The PDK used here is IHP SG13G2 with a modified .lib file: the timing, capacitance and power values were changed, while the .lef, .gds and wire RC files are unchanged. All results below are for the modified .lib, and differ from what the original PDK gives.

### src/rtl/traffic_ctrl_param.sv
// Two-road traffic light controller: 1 s prescaler, phase FSM, registered BCD countdowns, night blink.
// Optional pedestrian shortening of main green is enabled by defining TRAFFIC_PED_EN.
module traffic_ctrl_param #(
  parameter int CLK_DIV   = 50000000,
  parameter int GREEN_A   = 30,
  parameter int GREEN_B   = 20,
  parameter int YELLOW    = 3,
  parameter int CLEAR     = 1,
  parameter int PED_SHORT = 5
) (
  input  logic       clk,
  input  logic       rst_n,
  input  logic       EN,
  input  logic       night,
  input  logic       ped_req,
  output logic [2:0] LAMP_A,
  output logic [2:0] LAMP_B,
  output logic [3:0] COUNT_A_H,
  output logic [3:0] COUNT_A_L,
  output logic [3:0] COUNT_B_H,
  output logic [3:0] COUNT_B_L,
  output logic       tick
);

  if (CLK_DIV < 2) begin : g_bad_div
    $error("CLK_DIV must be at least 2");
  end
  if (CLEAR < 1) begin : g_bad_clear
    $error("CLEAR must be at least 1");
  end
  if (GREEN_A < 1 || GREEN_B < 1 || YELLOW < 1) begin : g_bad_dur
    $error("green and yellow durations must be at least 1");
  end
  if (GREEN_A + YELLOW + CLEAR > 99) begin : g_bad_sum_a
    $error("GREEN_A+YELLOW+CLEAR exceeds two BCD digits");
  end
  if (GREEN_B + YELLOW + CLEAR > 99) begin : g_bad_sum_b
    $error("GREEN_B+YELLOW+CLEAR exceeds two BCD digits");
  end

  localparam int            PW     = (CLK_DIV > 2) ? $clog2(CLK_DIV) : 1;
  localparam logic [PW-1:0] PS_MAX = PW'(CLK_DIV - 1);
  localparam logic [6:0]    D_GA   = 7'(GREEN_A);
  localparam logic [6:0]    D_GB   = 7'(GREEN_B);
  localparam logic [6:0]    D_Y    = 7'(YELLOW);
  localparam logic [6:0]    D_C    = 7'(CLEAR);
  localparam logic [6:0]    D_PS   = 7'(PED_SHORT);

  localparam logic [2:0] L_R   = 3'b100;
  localparam logic [2:0] L_Y   = 3'b010;
  localparam logic [2:0] L_G   = 3'b001;
  localparam logic [2:0] L_OFF = 3'b000;

  typedef enum logic [2:0] {AG, AY, CLR1, BG, BY, CLR2, NIGHT} state_t;

  state_t        state_q;
  logic [6:0]    rem_q;
  logic          blink_q;
  logic [2:0]    lamp_a_q, lamp_b_q;
  logic [PW-1:0] ps_q;
  logic [7:0]    bcd_a_q, bcd_b_q;
  logic [6:0]    cnt_a_d, cnt_b_d;
  logic          ped_hit;

  function automatic logic [7:0] to_bcd(input logic [6:0] v);
    return {4'(v / 7'd10), 4'(v % 7'd10)};
  endfunction

  // Prescaler: tick is the wrap cycle itself, so the FSM acts on the same edge.
  assign tick = EN && (ps_q == PS_MAX);

  always_ff @(posedge clk or negedge rst_n) begin
    if (!rst_n)  ps_q <= '0;
    else if (EN) ps_q <= tick ? '0 : ps_q + PW'(1);
  end

`ifdef TRAFFIC_PED_EN
  assign ped_hit = ped_req && (state_q == AG) && (rem_q > D_PS);
`else
  logic unused_ped;
  assign unused_ped = ped_req;
  assign ped_hit    = 1'b0;
`endif

  always_ff @(posedge clk or negedge rst_n) begin
    if (!rst_n) begin
      state_q  <= AG;
      rem_q    <= D_GA;
      blink_q  <= 1'b0;
      lamp_a_q <= L_G;
      lamp_b_q <= L_R;
    end else if (EN) begin
      if (tick && night) begin
        // Blink starts lit on entry, then toggles on every further tick.
        state_q  <= NIGHT;
        rem_q    <= '0;
        blink_q  <= (state_q == NIGHT) ? ~blink_q : 1'b1;
        lamp_a_q <= (state_q == NIGHT && blink_q) ? L_OFF : L_Y;
        lamp_b_q <= (state_q == NIGHT && blink_q) ? L_OFF : L_Y;
      end else if (tick && state_q == NIGHT) begin
        state_q  <= AG;
        rem_q    <= D_GA;
        blink_q  <= 1'b0;
        lamp_a_q <= L_G;
        lamp_b_q <= L_R;
      end else if (tick && rem_q == 7'd1) begin
        case (state_q)
          AG:      begin state_q <= AY;   rem_q <= D_Y;  lamp_a_q <= L_Y; lamp_b_q <= L_R; end
          AY:      begin state_q <= CLR1; rem_q <= D_C;  lamp_a_q <= L_R; lamp_b_q <= L_R; end
          CLR1:    begin state_q <= BG;   rem_q <= D_GB; lamp_a_q <= L_R; lamp_b_q <= L_G; end
          BG:      begin state_q <= BY;   rem_q <= D_Y;  lamp_a_q <= L_R; lamp_b_q <= L_Y; end
          BY:      begin state_q <= CLR2; rem_q <= D_C;  lamp_a_q <= L_R; lamp_b_q <= L_R; end
          default: begin state_q <= AG;   rem_q <= D_GA; lamp_a_q <= L_G; lamp_b_q <= L_R; end
        endcase
      end else if (ped_hit) begin
        rem_q <= D_PS;
      end else if (tick) begin
        rem_q <= rem_q - 7'd1;
      end
    end
  end

  // Seconds until each road's lamp next changes, summed over the phases that keep it unchanged.
  always_comb begin
    cnt_a_d = rem_q;
    cnt_b_d = rem_q;
    case (state_q)
      AG:      cnt_b_d = rem_q + D_Y + D_C;
      AY:      cnt_b_d = rem_q + D_C;
      CLR1:    cnt_a_d = rem_q + D_GB + D_Y + D_C;
      BG:      cnt_a_d = rem_q + D_Y + D_C;
      BY:      cnt_a_d = rem_q + D_C;
      CLR2:    cnt_b_d = rem_q + D_GA + D_Y + D_C;
      NIGHT:   begin cnt_a_d = '0; cnt_b_d = '0; end
      default: ;
    endcase
  end

  always_ff @(posedge clk or negedge rst_n) begin
    if (!rst_n) begin
      bcd_a_q <= to_bcd(D_GA);
      bcd_b_q <= to_bcd(D_GA + D_Y + D_C);
    end else begin
      bcd_a_q <= to_bcd(cnt_a_d);
      bcd_b_q <= to_bcd(cnt_b_d);
    end
  end

  assign LAMP_A    = lamp_a_q;
  assign LAMP_B    = lamp_b_q;
  assign COUNT_A_H = bcd_a_q[7:4];
  assign COUNT_A_L = bcd_a_q[3:0];
  assign COUNT_B_H = bcd_b_q[7:4];
  assign COUNT_B_L = bcd_b_q[3:0];

endmodule

### config.mk
export PLATFORM = ihp-sg13g2
export DESIGN_NAME = traffic_ctrl_param
export DESIGN_NICKNAME = d
export VERILOG_FILES = /design/src/rtl/traffic_ctrl_param.sv
export SDC_FILE = /design/constraint.sdc
export NUM_CORES = 1
export LEC_CHECK = 0
export ABC_AREA = 1
export BUFFER_PORTS_ARGS = -buffer_cell sg13g2_buf_2
export CAP_MARGIN = 20
export CORE_MARGIN = 20
export CORE_UTILIZATION = 31
export CTS_CLUSTER_SIZE = 6
export DETAILED_ROUTE_END_ITERATION = 10
export LIB_FILES = /design/modified/sg13g2_stdcell_typ_1p20V_25C.lib
export SLEW_MARGIN = 20
export SYNTH_ARGS = -nofsm -noshare
export SYNTH_HDL_FRONTEND = slang
export SYNTH_SLANG_ARGS = --single-unit
### constraint.sdc
create_clock -name clk -period 2.1 [get_ports clk]
set_input_delay 0.21 -clock clk [delete_from_list [all_inputs] [get_ports clk]]
set_output_delay 0.21 -clock clk [all_outputs]
set_load 0.005 [all_outputs]
### ihp-sg13g2_excerpts/config.mk
# Excerpt of ihp-sg13g2/config.mk
# A value set with ?= is a default, which the design's own settings replace.
export DONT_USE_CELLS += \
sg13g2_lgcp_1 \
sg13g2_sighold \
sg13g2_slgcp_1 \
sg13g2_dfrbp_2
export IO_PLACER_V ?= Metal2
export IO_PLACER_H ?= Metal3
export CORE_MARGIN ?= 17.5
export PLACE_DENSITY ?= 0.65
export MIN_ROUTING_LAYER    ?= Metal2
export MAX_ROUTING_LAYER    ?= Metal5
### ihp-sg13g2_excerpts/tech.lef
# Excerpt of ihp-sg13g2/lef/sg13g2_tech.lef
LAYER Metal2
  TYPE ROUTING ;
  DIRECTION VERTICAL ;
  PITCH 0.48 ;
  WIDTH 0.20 ;
END Metal2
LAYER Metal3
  TYPE ROUTING ;
  DIRECTION HORIZONTAL ;
  PITCH 0.42 ;
  WIDTH 0.20 ;
END Metal3
LAYER Metal4
  TYPE ROUTING ;
  DIRECTION VERTICAL ;
  PITCH 0.48 ;
  WIDTH 0.20 ;
END Metal4
LAYER Metal5
  TYPE ROUTING ;
  DIRECTION HORIZONTAL ;
  PITCH 0.42 ;
  WIDTH 0.20 ;
END Metal5
# Excerpt of ihp-sg13g2/lef/sg13g2_stdcell.lef
SITE CoreSite
  CLASS CORE ;
  SIZE 0.48 BY 3.78 ;
END CoreSite
### ihp-sg13g2_excerpts/setRC.tcl
# Excerpt of ihp-sg13g2/setRC.tcl
# Resistance in kohm and capacitance in pF, per um of wire. Final timing uses extracted values instead.
set_layer_rc -layer Metal2 -resistance 2.53519E-03 -capacitance 1.69121E-04
set_layer_rc -layer Metal3 -resistance 1.54329E-03 -capacitance 1.82832E-04
set_layer_rc -layer Metal4 -resistance 6.31424E-04 -capacitance 1.66454E-04
set_layer_rc -layer Metal5 -resistance 6.84051E-04 -capacitance 8.57431E-05
set_wire_rc -signal -resistance 2.07259E-03 -capacitance 1.73072E-04
set_wire_rc -clock -resistance 2.48603E-03 -capacitance 1.44812E-04
### ihp-sg13g2_excerpts/modified/cells.lib
/* modified .lib: these are not the original PDK's values */
/* An excerpt, not the whole library; the values are the modified ones that the flow read. Cells:
   for some kinds of gate, the type with the most instances after synthesis. It also covers part of
   the worst setup path after synthesis. Delay tables are given for some arcs of that path, cut to
   the rows and columns near its slews and loads. Further tables are examples, with their first few
   index points only. Other cells, attributes and tables are omitted. */
/* /design/modified/sg13g2_stdcell_typ_1p20V_25C.lib (modified) */
library (sg13g2_stdcell_typ_1p20V_25C) {
  delay_model : table_lookup;
  capacitive_load_unit (1,pf);
  leakage_power_unit : "1pW";
  time_unit : "1ns";
  voltage_unit : "1V";
  input_threshold_pct_fall : 50;
  input_threshold_pct_rise : 50;
  nom_voltage : 1.2;
  output_threshold_pct_fall : 50;
  output_threshold_pct_rise : 50;
  slew_lower_threshold_pct_fall : 20;
  slew_lower_threshold_pct_rise : 20;
  slew_upper_threshold_pct_fall : 80;
  slew_upper_threshold_pct_rise : 80;
  power_lut_template (POWER_7x7ds1) {
    variable_1 : input_transition_time;
    variable_2 : total_output_net_capacitance;
  }
  lu_table_template (TIMING_DELAY_7x7ds1) {
    variable_1 : input_net_transition;
    variable_2 : total_output_net_capacitance;
  }
  power_lut_template (passive_POWER_7x1ds1) {
    variable_1 : input_transition_time;
  }
  cell (sg13g2_a21oi_1) {
    area : 9.072;
    cell_leakage_power : 58.3833;
    pin (Y) {
      direction : "output";
      function : "!((A1*A2)+B1)";
      timing () {
        related_pin : "A1";
        timing_sense : negative_unate;
        timing_type : combinational;
        cell_rise (TIMING_DELAY_7x7ds1) {
          index_1 ("0.0186, 0.0966, 0.174");
          index_2 ("0.001, 0.0234, 0.039");
          values ( \
            "0.0600451, 0.22874, 0.343982", \
            "0.0929892, 0.270287, 0.386072", \
            "0.111023, 0.305219, 0.422477" \
          );
        }
      }
    }
    pin (A1) {
      direction : "input";
      capacitance : 0.00370712;
    }
    pin (A2) {
      direction : "input";
      capacitance : 0.00375087;
    }
    pin (B1) {
      direction : "input";
      capacitance : 0.0035403;
    }
  }
  cell (sg13g2_and3_1) {
    area : 12.7008;
    cell_leakage_power : 105.597;
    pin (X) {
      direction : "output";
      function : "(A*B*C)";
      timing () {
        related_pin : "A";
        timing_sense : positive_unate;
        timing_type : combinational;
        cell_rise (TIMING_DELAY_7x7ds1) {
          index_1 ("0.0186, 0.0966, 0.174");
          index_2 ("0.001, 0.0234, 0.039");
          values ( \
            "0.118669, 0.218471, 0.276502", \
            "0.160644, 0.26112, 0.319531", \
            "0.191201, 0.293703, 0.352143" \
          );
        }
      }
    }
    pin (A) {
      direction : "input";
      capacitance : 0.00220608;
    }
    pin (B) {
      direction : "input";
      capacitance : 0.00218754;
    }
    pin (C) {
      direction : "input";
      capacitance : 0.00219456;
    }
  }
  cell (sg13g2_buf_16) {
    area : 45.36;
    pin (X) {
      direction : "output";
      function : "A";
      timing () {
        related_pin : "A";
        timing_sense : positive_unate;
        timing_type : combinational;
        cell_fall (TIMING_DELAY_7x7ds1) {
          index_1 ("0.0186, 0.0966");
          index_2 ("0.001, 0.3744");
          values ( \
            "0.0681727, 0.139925", \
            "0.10817, 0.181319" \
          );
        }
      }
    }
    pin (A) {
      direction : "input";
      capacitance : 0.0175614;
    }
  }
  cell (sg13g2_buf_8) {
    area : 23.5872;
    cell_leakage_power : 526.444;
    pin (X) {
      direction : "output";
      function : "A";
    }
    pin (A) {
      direction : "input";
      capacitance : 0.00882275;
    }
  }
  cell (sg13g2_dfrbpq_1) {
    area : 48.9888;
    cell_leakage_power : 296.099;
    pin (Q) {
      direction : "output";
      function : "IQ";
      timing () {
        related_pin : "CLK";
        timing_sense : non_unate;
        timing_type : rising_edge;
        cell_fall (TIMING_DELAY_7x7ds1) {
          index_1 ("0.0186, 0.0966");
          index_2 ("0.001, 0.0234");
          values ( \
            "0.171256, 0.232121", \
            "0.213002, 0.274007" \
          );
        }
      }
    }
    pin (CLK) {
      direction : "input";
      capacitance : 0.00232653;
      internal_power () {
        rise_power (passive_POWER_7x1ds1) {
          index_1 ("0.0186, 0.0966");
          values ( \
            "0.0102735, 0.00991427" \
          );
        }
      }
    }
    pin (D) {
      direction : "input";
      capacitance : 0.00119248;
    }
    pin (RESET_B) {
      direction : "input";
      capacitance : 0.00427279;
    }
    ff (IQ,IQN) {
      clear : "RESET_B'";
      clocked_on : "CLK";
      next_state : "D";
    }
  }
  cell (sg13g2_inv_1) {
    area : 5.4432;
    cell_leakage_power : 30.2415;
    pin (Y) {
      direction : "output";
      function : "!(A)";
      timing () {
        related_pin : "A";
        timing_sense : negative_unate;
        timing_type : combinational;
        cell_rise (TIMING_DELAY_7x7ds1) {
          index_1 ("0.0186, 0.0966");
          index_2 ("0.001, 0.0234, 0.039");
          values ( \
            "0.0300245, 0.123949, 0.18708", \
            "0.0581568, 0.185973, 0.251619" \
          );
        }
      }
    }
    pin (A) {
      direction : "input";
      capacitance : 0.00246601;
    }
  }
  cell (sg13g2_nand2_1) {
    area : 7.2576;
    cell_leakage_power : 39.8103;
    pin (Y) {
      direction : "output";
      function : "!(A*B)";
      internal_power () {
        related_pin : "B";
        rise_power (POWER_7x7ds1) {
          index_1 ("0.0186, 0.0966, 0.174");
          index_2 ("0.001, 0.0234, 0.039");
          values ( \
            "0.00209078, 0.00224892, 0.00222247", \
            "0.00192727, 0.00210301, 0.00210858", \
            "0.00205197, 0.00203692, 0.00207669" \
          );
        }
      }
    }
    pin (A) {
      direction : "input";
      capacitance : 0.00294365;
    }
    pin (B) {
      direction : "input";
      capacitance : 0.00303768;
    }
  }
  cell (sg13g2_nand2_2) {
    area : 10.8864;
    pin (Y) {
      direction : "output";
      function : "!(A*B)";
      timing () {
        related_pin : "B";
        timing_sense : negative_unate;
        timing_type : combinational;
        cell_rise (TIMING_DELAY_7x7ds1) {
          index_1 ("0.0966, 0.174");
          index_2 ("0.001, 0.0468, 0.078");
          values ( \
            "0.0502359, 0.137509, 0.183639", \
            "0.0630354, 0.173087, 0.224138" \
          );
        }
      }
    }
    pin (A) {
      direction : "input";
      capacitance : 0.00570345;
    }
    pin (B) {
      direction : "input";
      capacitance : 0.00582739;
    }
  }
  cell (sg13g2_nor2_1) {
    area : 7.2576;
    cell_leakage_power : 49.7541;
    pin (Y) {
      direction : "output";
      function : "!(A+B)";
      internal_power () {
        related_pin : "B";
        rise_power (POWER_7x7ds1) {
          index_1 ("0.0186, 0.0966, 0.174");
          index_2 ("0.001, 0.0234");
          values ( \
            "0.00315613, 0.00374646", \
            "0.00303827, 0.00338857", \
            "0.00325599, 0.00335732" \
          );
        }
      }
    }
    pin (A) {
      direction : "input";
      capacitance : 0.0035576;
    }
    pin (B) {
      direction : "input";
      capacitance : 0.0034153;
    }
  }
  cell (sg13g2_nor2_2) {
    area : 10.8864;
    pin (Y) {
      direction : "output";
      function : "!(A+B)";
      timing () {
        related_pin : "A";
        timing_sense : negative_unate;
        timing_type : combinational;
        cell_rise (TIMING_DELAY_7x7ds1) {
          index_1 ("0.0186, 0.0966, 0.174");
          index_2 ("0.001, 0.0234");
          values ( \
            "0.0386067, 0.104079", \
            "0.0614735, 0.13416", \
            "0.0730986, 0.157515" \
          );
        }
      }
    }
    pin (A) {
      direction : "input";
      capacitance : 0.00678988;
    }
    pin (B) {
      direction : "input";
      capacitance : 0.00655705;
    }
  }
  cell (sg13g2_o21ai_1) {
    area : 9.072;
    cell_leakage_power : 107.644;
    pin (Y) {
      direction : "output";
      function : "!((A1+A2)*B1)";
      timing () {
        related_pin : "A1";
        timing_sense : negative_unate;
        timing_type : combinational;
        cell_rise (TIMING_DELAY_7x7ds1) {
          index_1 ("0.0186, 0.0966");
          index_2 ("0.001, 0.0234");
          values ( \
            "0.0962518, 0.322023", \
            "0.137302, 0.368686" \
          );
        }
      }
    }
    pin (A1) {
      direction : "input";
      capacitance : 0.0032704;
    }
    pin (A2) {
      direction : "input";
      capacitance : 0.00324038;
    }
    pin (B1) {
      direction : "input";
      capacitance : 0.00311334;
    }
  }
  cell (sg13g2_or4_1) {
    area : 14.5152;
    cell_leakage_power : 91.8407;
    pin (X) {
      direction : "output";
      function : "(A+B+C+D)";
      timing () {
        related_pin : "A";
        timing_sense : positive_unate;
        timing_type : combinational;
        cell_rise (TIMING_DELAY_7x7ds1) {
          index_1 ("0.0186, 0.0966");
          index_2 ("0.001, 0.0234");
          values ( \
            "0.0965965, 0.196183", \
            "0.158201, 0.257569" \
          );
        }
      }
    }
    pin (A) {
      direction : "input";
      capacitance : 0.00245846;
    }
    pin (B) {
      direction : "input";
      capacitance : 0.00237229;
    }
    pin (C) {
      direction : "input";
      capacitance : 0.00234117;
    }
    pin (D) {
      direction : "input";
      capacitance : 0.00226318;
    }
  }
  cell (sg13g2_xnor2_1) {
    area : 14.5152;
    cell_leakage_power : 79.8545;
    pin (Y) {
      direction : "output";
      function : "!(A^B)";
      timing () {
        related_pin : "A";
        timing_sense : non_unate;
        timing_type : combinational;
        cell_rise (TIMING_DELAY_7x7ds1) {
          index_1 ("0.0186, 0.0966");
          index_2 ("0.001, 0.0234, 0.039");
          values ( \
            "0.0587478, 0.201328, 0.298455", \
            "0.0884928, 0.23607, 0.333589" \
          );
        }
      }
    }
    pin (A) {
      direction : "input";
      capacitance : 0.00545314;
    }
    pin (B) {
      direction : "input";
      capacitance : 0.00493566;
    }
  }
}
(results with the modified .lib)
Cells and area after synthesis, for the excerpt's cell types
{"lib_cell": "nand2_1", "count": 72, "area_um2": 522.5}
{"lib_cell": "nor2_1", "count": 71, "area_um2": 515.3}
{"lib_cell": "dfrbpq_1", "count": 59, "area_um2": 2890.3}
{"lib_cell": "inv_1", "count": 57, "area_um2": 310.3}
{"lib_cell": "nand2_2", "count": 26, "area_um2": 283.0}
{"lib_cell": "a21oi_1", "count": 20, "area_um2": 181.4}
{"lib_cell": "o21ai_1", "count": 17, "area_um2": 154.2}
{"lib_cell": "xnor2_1", "count": 15, "area_um2": 217.7}
{"lib_cell": "nor2_2", "count": 11, "area_um2": 119.8}
{"lib_cell": "and3_1", "count": 4, "area_um2": 50.8}
{"lib_cell": "buf_8", "count": 3, "area_um2": 70.8}
{"lib_cell": "buf_16", "count": 1, "area_um2": 45.4}
{"lib_cell": "or4_1", "count": 1, "area_um2": 14.5}
{"lib_cell": "other types (20)", "count": 154, "area_um2": 1507.5}
{"lib_cell": "all cells", "count": 511, "area_um2": 6883.6}

Cell delays on the worst setup path before layout
Ideal clock, no wire load.
{"block": "synth_launch", "path_kind": "register to register", "launch_clock_arrival_ns": 0.0000}
{"lib_cell": "dfrbpq_1", "pins": "CLK->Q", "edge_in_out": "rise->fall", "input_slew_ns": 0.0000, "fanout": 1, "load_cap_pF": 0.0173, "cell_delay_ns": 0.2055}
{"lib_cell": "buf_16", "pins": "A->X", "edge_in_out": "fall->fall", "input_slew_ns": 0.0678, "fanout": 9, "load_cap_pF": 0.0369, "cell_delay_ns": 0.1004}
{"lib_cell": "nor2_2", "pins": "A->Y", "edge_in_out": "fall->rise", "input_slew_ns": 0.0265, "fanout": 5, "load_cap_pF": 0.0168, "cell_delay_ns": 0.0878}
{"lib_cell": "nand3_1", "pins": "A->Y", "edge_in_out": "rise->fall", "input_slew_ns": 0.0862, "fanout": 3, "load_cap_pF": 0.0115, "cell_delay_ns": 0.1385}
{"lib_cell": "nand2_2", "pins": "A->Y", "edge_in_out": "fall->rise", "input_slew_ns": 0.1283, "fanout": 2, "load_cap_pF": 0.0088, "cell_delay_ns": 0.0615}
{"lib_cell": "nand2_2", "pins": "A->Y", "edge_in_out": "rise->fall", "input_slew_ns": 0.0494, "fanout": 2, "load_cap_pF": 0.0085, "cell_delay_ns": 0.0555}
{"lib_cell": "nand2_1", "pins": "A->Y", "edge_in_out": "fall->rise", "input_slew_ns": 0.0442, "fanout": 1, "load_cap_pF": 0.0032, "cell_delay_ns": 0.0377}
{"lib_cell": "nor2b_2", "pins": "B_N->Y", "edge_in_out": "rise->rise", "input_slew_ns": 0.0334, "fanout": 2, "load_cap_pF": 0.0090, "cell_delay_ns": 0.1071}
{"lib_cell": "nand2_2", "pins": "A->Y", "edge_in_out": "rise->fall", "input_slew_ns": 0.0560, "fanout": 6, "load_cap_pF": 0.0179, "cell_delay_ns": 0.0809}
{"lib_cell": "nand3_1", "pins": "A->Y", "edge_in_out": "fall->rise", "input_slew_ns": 0.0718, "fanout": 2, "load_cap_pF": 0.0060, "cell_delay_ns": 0.0606}
{"lib_cell": "nand3_1", "pins": "A->Y", "edge_in_out": "rise->fall", "input_slew_ns": 0.0527, "fanout": 2, "load_cap_pF": 0.0078, "cell_delay_ns": 0.1012}
{"lib_cell": "nand2_2", "pins": "B->Y", "edge_in_out": "fall->rise", "input_slew_ns": 0.1034, "fanout": 2, "load_cap_pF": 0.0088, "cell_delay_ns": 0.0665}
{"lib_cell": "nand2_2", "pins": "A->Y", "edge_in_out": "rise->fall", "input_slew_ns": 0.0483, "fanout": 2, "load_cap_pF": 0.0068, "cell_delay_ns": 0.0510}
{"lib_cell": "nand2_2", "pins": "A->Y", "edge_in_out": "fall->rise", "input_slew_ns": 0.0392, "fanout": 3, "load_cap_pF": 0.0090, "cell_delay_ns": 0.0391}
{"lib_cell": "nand3_1", "pins": "A->Y", "edge_in_out": "rise->fall", "input_slew_ns": 0.0394, "fanout": 2, "load_cap_pF": 0.0078, "cell_delay_ns": 0.0961}
{"lib_cell": "nand2_2", "pins": "B->Y", "edge_in_out": "fall->rise", "input_slew_ns": 0.1128, "fanout": 2, "load_cap_pF": 0.0090, "cell_delay_ns": 0.0689}
{"lib_cell": "nand2_2", "pins": "A->Y", "edge_in_out": "rise->fall", "input_slew_ns": 0.0503, "fanout": 2, "load_cap_pF": 0.0080, "cell_delay_ns": 0.0546}
{"lib_cell": "nand2_2", "pins": "A->Y", "edge_in_out": "fall->rise", "input_slew_ns": 0.0430, "fanout": 3, "load_cap_pF": 0.0090, "cell_delay_ns": 0.0402}
{"lib_cell": "nand3_1", "pins": "A->Y", "edge_in_out": "rise->fall", "input_slew_ns": 0.0557, "fanout": 2, "load_cap_pF": 0.0080, "cell_delay_ns": 0.1034}
{"lib_cell": "nand2_2", "pins": "B->Y", "edge_in_out": "fall->rise", "input_slew_ns": 0.1101, "fanout": 2, "load_cap_pF": 0.0080, "cell_delay_ns": 0.0665}
{"lib_cell": "nand2_2", "pins": "A->Y", "edge_in_out": "rise->fall", "input_slew_ns": 0.0480, "fanout": 3, "load_cap_pF": 0.0102, "cell_delay_ns": 0.0592}
{"lib_cell": "nand2_1", "pins": "A->Y", "edge_in_out": "fall->rise", "input_slew_ns": 0.0490, "fanout": 1, "load_cap_pF": 0.0030, "cell_delay_ns": 0.0385}
{"lib_cell": "nand2_1", "pins": "A->Y", "edge_in_out": "rise->fall", "input_slew_ns": 0.0475, "fanout": 1, "load_cap_pF": 0.0029, "cell_delay_ns": 0.0486}
{"lib_cell": "nand2_1", "pins": "A->Y", "edge_in_out": "fall->rise", "input_slew_ns": 0.0357, "fanout": 1, "load_cap_pF": 0.0012, "cell_delay_ns": 0.0287}
{"block": "synth_path_end", "t_arrival_ns": 1.7977, "required_time_ns": 1.9704, "path_slack_ns": 0.1727}

(results with the modified .lib)
==> out/qor.csv <==
stage,metric,value,unit
outcome,status,"finished, violations left",
outcome,failing checks,"max-fanout violations, negative setup slack",
detailed_routing,Routed WL,13.6,mm
finish,FF/Latch Area,2900,um2
power,Gate power share,0.029,
clocking,clk buf depth,2,
clocking,TritonCTS Buffers,17,
synthesis,Ys Warns,1,
power,total power,3.82,mW
die,initial core utilization,0.322,
sta,minimum clock period,2.21,ns
sta,RSZ-0062 raised after global routing,true,
finish,Finished Layout Cells,665,
place,Port Buffers,26,
synthesis,Post-Syn Area,6880,um2
finish,final core utilization,0.407,
power,Worst VDD drop,5.06,mV
power,Flop pwr share,0.397,
worst_hold_path,Hold WC Path Type,input pin to flop,
finish,Ant. Diodes,0,
detailed_routing,Metal2 wire length,7.11,mm
clocking,worst skew pair latency,0.33,ns
critical_path,Critical Path RT,2.26,ns
grt,largest net degree at the start of global routing,17,
power,power per standard cell area,439,nW/um2
place,routability-driven placement congestion ratio,0.477,
sta,max-fanout violation count,1,
sta,Final Hold Vio Count,0,
die,row count,38,
die,Die Span Y,189,um
synthesis,Mapped Cells,511,
power,Net Switching,0.520,mW
detailed_routing,TritonRoute pass-1 iters,4,
grt,first-pass GRT wire length,21.7,mm
sta,Max Slew Vio Count,0,
grt,number of global-route vias before repair,3632,
synthesis,Syn Area/Cell,13.5,um2
sta,setup violators final,4,
detailed_routing,"antenna viol nets, final",0,
sta,FMAX,0.452,GHz
synthesis,syn_nets,516,
power,P_int,3.29,mW
finish,footprint of the multi-input gates,3430,um2
critical_path,Crit. End Element,flop,
finish,Final nets,667,
die,Die X,189,um
finish,Layout area overhead,26.3,%
detailed_routing,via count,3742,
place,Placed Area,7620,um2
detailed_routing,initial DRC count,130,
die,io pins,28,
power,clock network power share,0.574,
detailed_routing,Vias/cell,5.63,
synthesis,"Seq/Total Area, Yosys",0.420,
detailed_routing,wire per inst,20.5,um
finish,fillers,1364,
critical_path,Reg2Reg Setup Slack,-0.11,ns
die,die area,35700,um2
place,DP HPWL,10.4,mm
die,Well Taps,0,
finish,post-route cell area,8690,um2
detailed_routing,Metal4 wire length,652,um
power,P_leak,635,nW
clocking,hold_buf cts,0,
clocking,root buffer cell,buf_8,
grt,number of antenna violations at the first check in global routing,0,
place,Inst Count DP,618,
grt,Total Routing Usage GR,0.0519,
sta,Final period util,1.05,
detailed_routing,top sig layer,Metal4,
synthesis,Unique masters post-synth,33,
critical_path,peak fanout along the critical path,4,
finish,most frequent cells in the layout,"107 x buf_1, 69 x nor2_1, 61 x nand2_1",
sta,worst setup margin,-0.110,ns
sta,max_slew headroom,0.804,
detailed_routing,drt drc,0,
clocking,clk sinks,59,
detailed_routing,WL Metal3,5.86,mm
clocking,H-tree Lvls,4,
critical_path,"Worst Path Class, Setup",flop to flop,
sta,clk_skew,0.00765,ns
power,fraction of power spent switching nets,0.136,
place,"worst slack, placed",-0.0858,ns
finish,"commonest non-fill, non-tap cell in the layout",buf_1,
clocking,clk slew on worst S/H paths,0.03,ns
die,core area,21400,um2
critical_path,Setup crit start kind,flop,
sta,slew at the pin closest to its max-slew limit,0.492,ns
clocking,CTS tree,done,
grt,Overflow after GRT,0,
critical_path,CP Data Arrival Time,2.37,ns
synthesis,synthesized flop and latch total,59,
flow_run,Max-Cap Viols,0,
synthesis,"Primary FF master, synth",dfrbpq_1,
finish,share of cells above drive strength 1,0.211,
==> metrics by stage <==
stage | TNS, ns | hold slack [ns]
2_1_floorplan | 0 | 0.288
3_3_place_gp | -0.0119 | 0.301
3_5_place_dp | -0.376 | 0.303
4_1_cts | -0.0828 | 0.0890
5_1_grt | -1.65 | 0.0774
6_report | -0.299 | 0.104
==> power groups by stage <==
stage	Clock, mW	Sequential, mW	Combinational (mW)
2_1_floorplan	0	1.51	0.0730
3_3_place_gp	0	1.52	0.0988
3_5_place_dp	0	1.52	0.104
4_1_cts	2.22	1.51	0.105
5_1_grt	2.28	1.52	0.122
6_report	2.19	1.51	0.112
==> critical path, cell delays in order (launching register included) <==
cell and delay (ns):
dfrbpq_2 0.23, buf_1 0.09, nor2_2 0.11, nand2_2 0.11, nand3_1 0.08, nand2_1 0.12, nand2_1 0.08, nand2_1 0.08
nor2b_2 0.06, nand3_1 0.11, buf_1 0.10, buf_1 0.07, buf_1 0.07, nand2_1 0.04, nand2_2 0.06, nand2_1 0.05
nand2_2 0.08, nand2_2 0.05, nand2_1 0.06, nand2_2 0.05, nand3_1 0.13, nand2_2 0.09, xor2_1 0.13
==> per-layer routing <==
layer | vias up | track usage
Metal5 | - | 0
Metal4 | 0 | 0.00112
Metal3 | 94 | 0.0813
Metal2 | 1657 | 0.131
Metal1 | 1991 | -
==> area by class of cell <==
class / instances / area share
clock buffers: 17 / 0.0862
clock inverters: 5 / 0.00313
inverters: 72 / 0.0534
multi-input cells: 369 / 0.395
flip-flops and latches: 59 / 0.334
repair buffers: 143 / 0.129
==> worst paths after layout <==
kind / startpoint / cells after the start / end
min: EN / 2 / ps_q[0]
max reg2reg: state_q[0] / 22 / bcd_b_q[1]
max in group asynchronous: rst_n / 4 / ps_q[6]
min in group asynchronous: rst_n / 1 / ps_q[25]
min reg2reg: ps_q[6] / 1 / ps_q[6]
max: state_q[0] / 22 / bcd_b_q[1]
==> cell usage after synthesis, drive strengths merged (2+ instances only) <==
library cell  instances  area [um2]
a221oi                2        29.0
nand2                98         806
o21ai                17         154
xor2                  6        87.1
buf                  11         187
a21o                  2        25.4
nand3                46         417
and3                  4        50.8
nor2                 82         635
dfrbpq               59        2890
xnor2                15         218
nor3                 23         216
a21oi                20         181
inv                  72         441
a22oi                 7        75.9
nor2b                22         203
nand4                 8        87.1
nand2b               12         120
nor4                  3        32.7
==> state kept, by name (all words and copies together) (netlist names) <==
name / count
LAMP_A: 3
LAMP_B: 3
bcd_a_q: 8
bcd_b_q: 8
blink_q: 1
ps_q: 26
rem_q: 7
state_q: 3
==> repair_timing <==
item                                    4_1_cts  5_1_grt
setup buffers                                 8       18
pin swaps                                     7       19
resized for setup                             6       30
endpoints found under the setup margin        8       20
==> cells by family after synthesis <==
logic type	Yosys count	share of synthesized area
simple gates	300	0.377
buf+inv	83	0.0912
flops	59	0.420
compound gates	48	0.0677
xor+xnor	21	0.0443
Power figures use the tool's default switching activity.
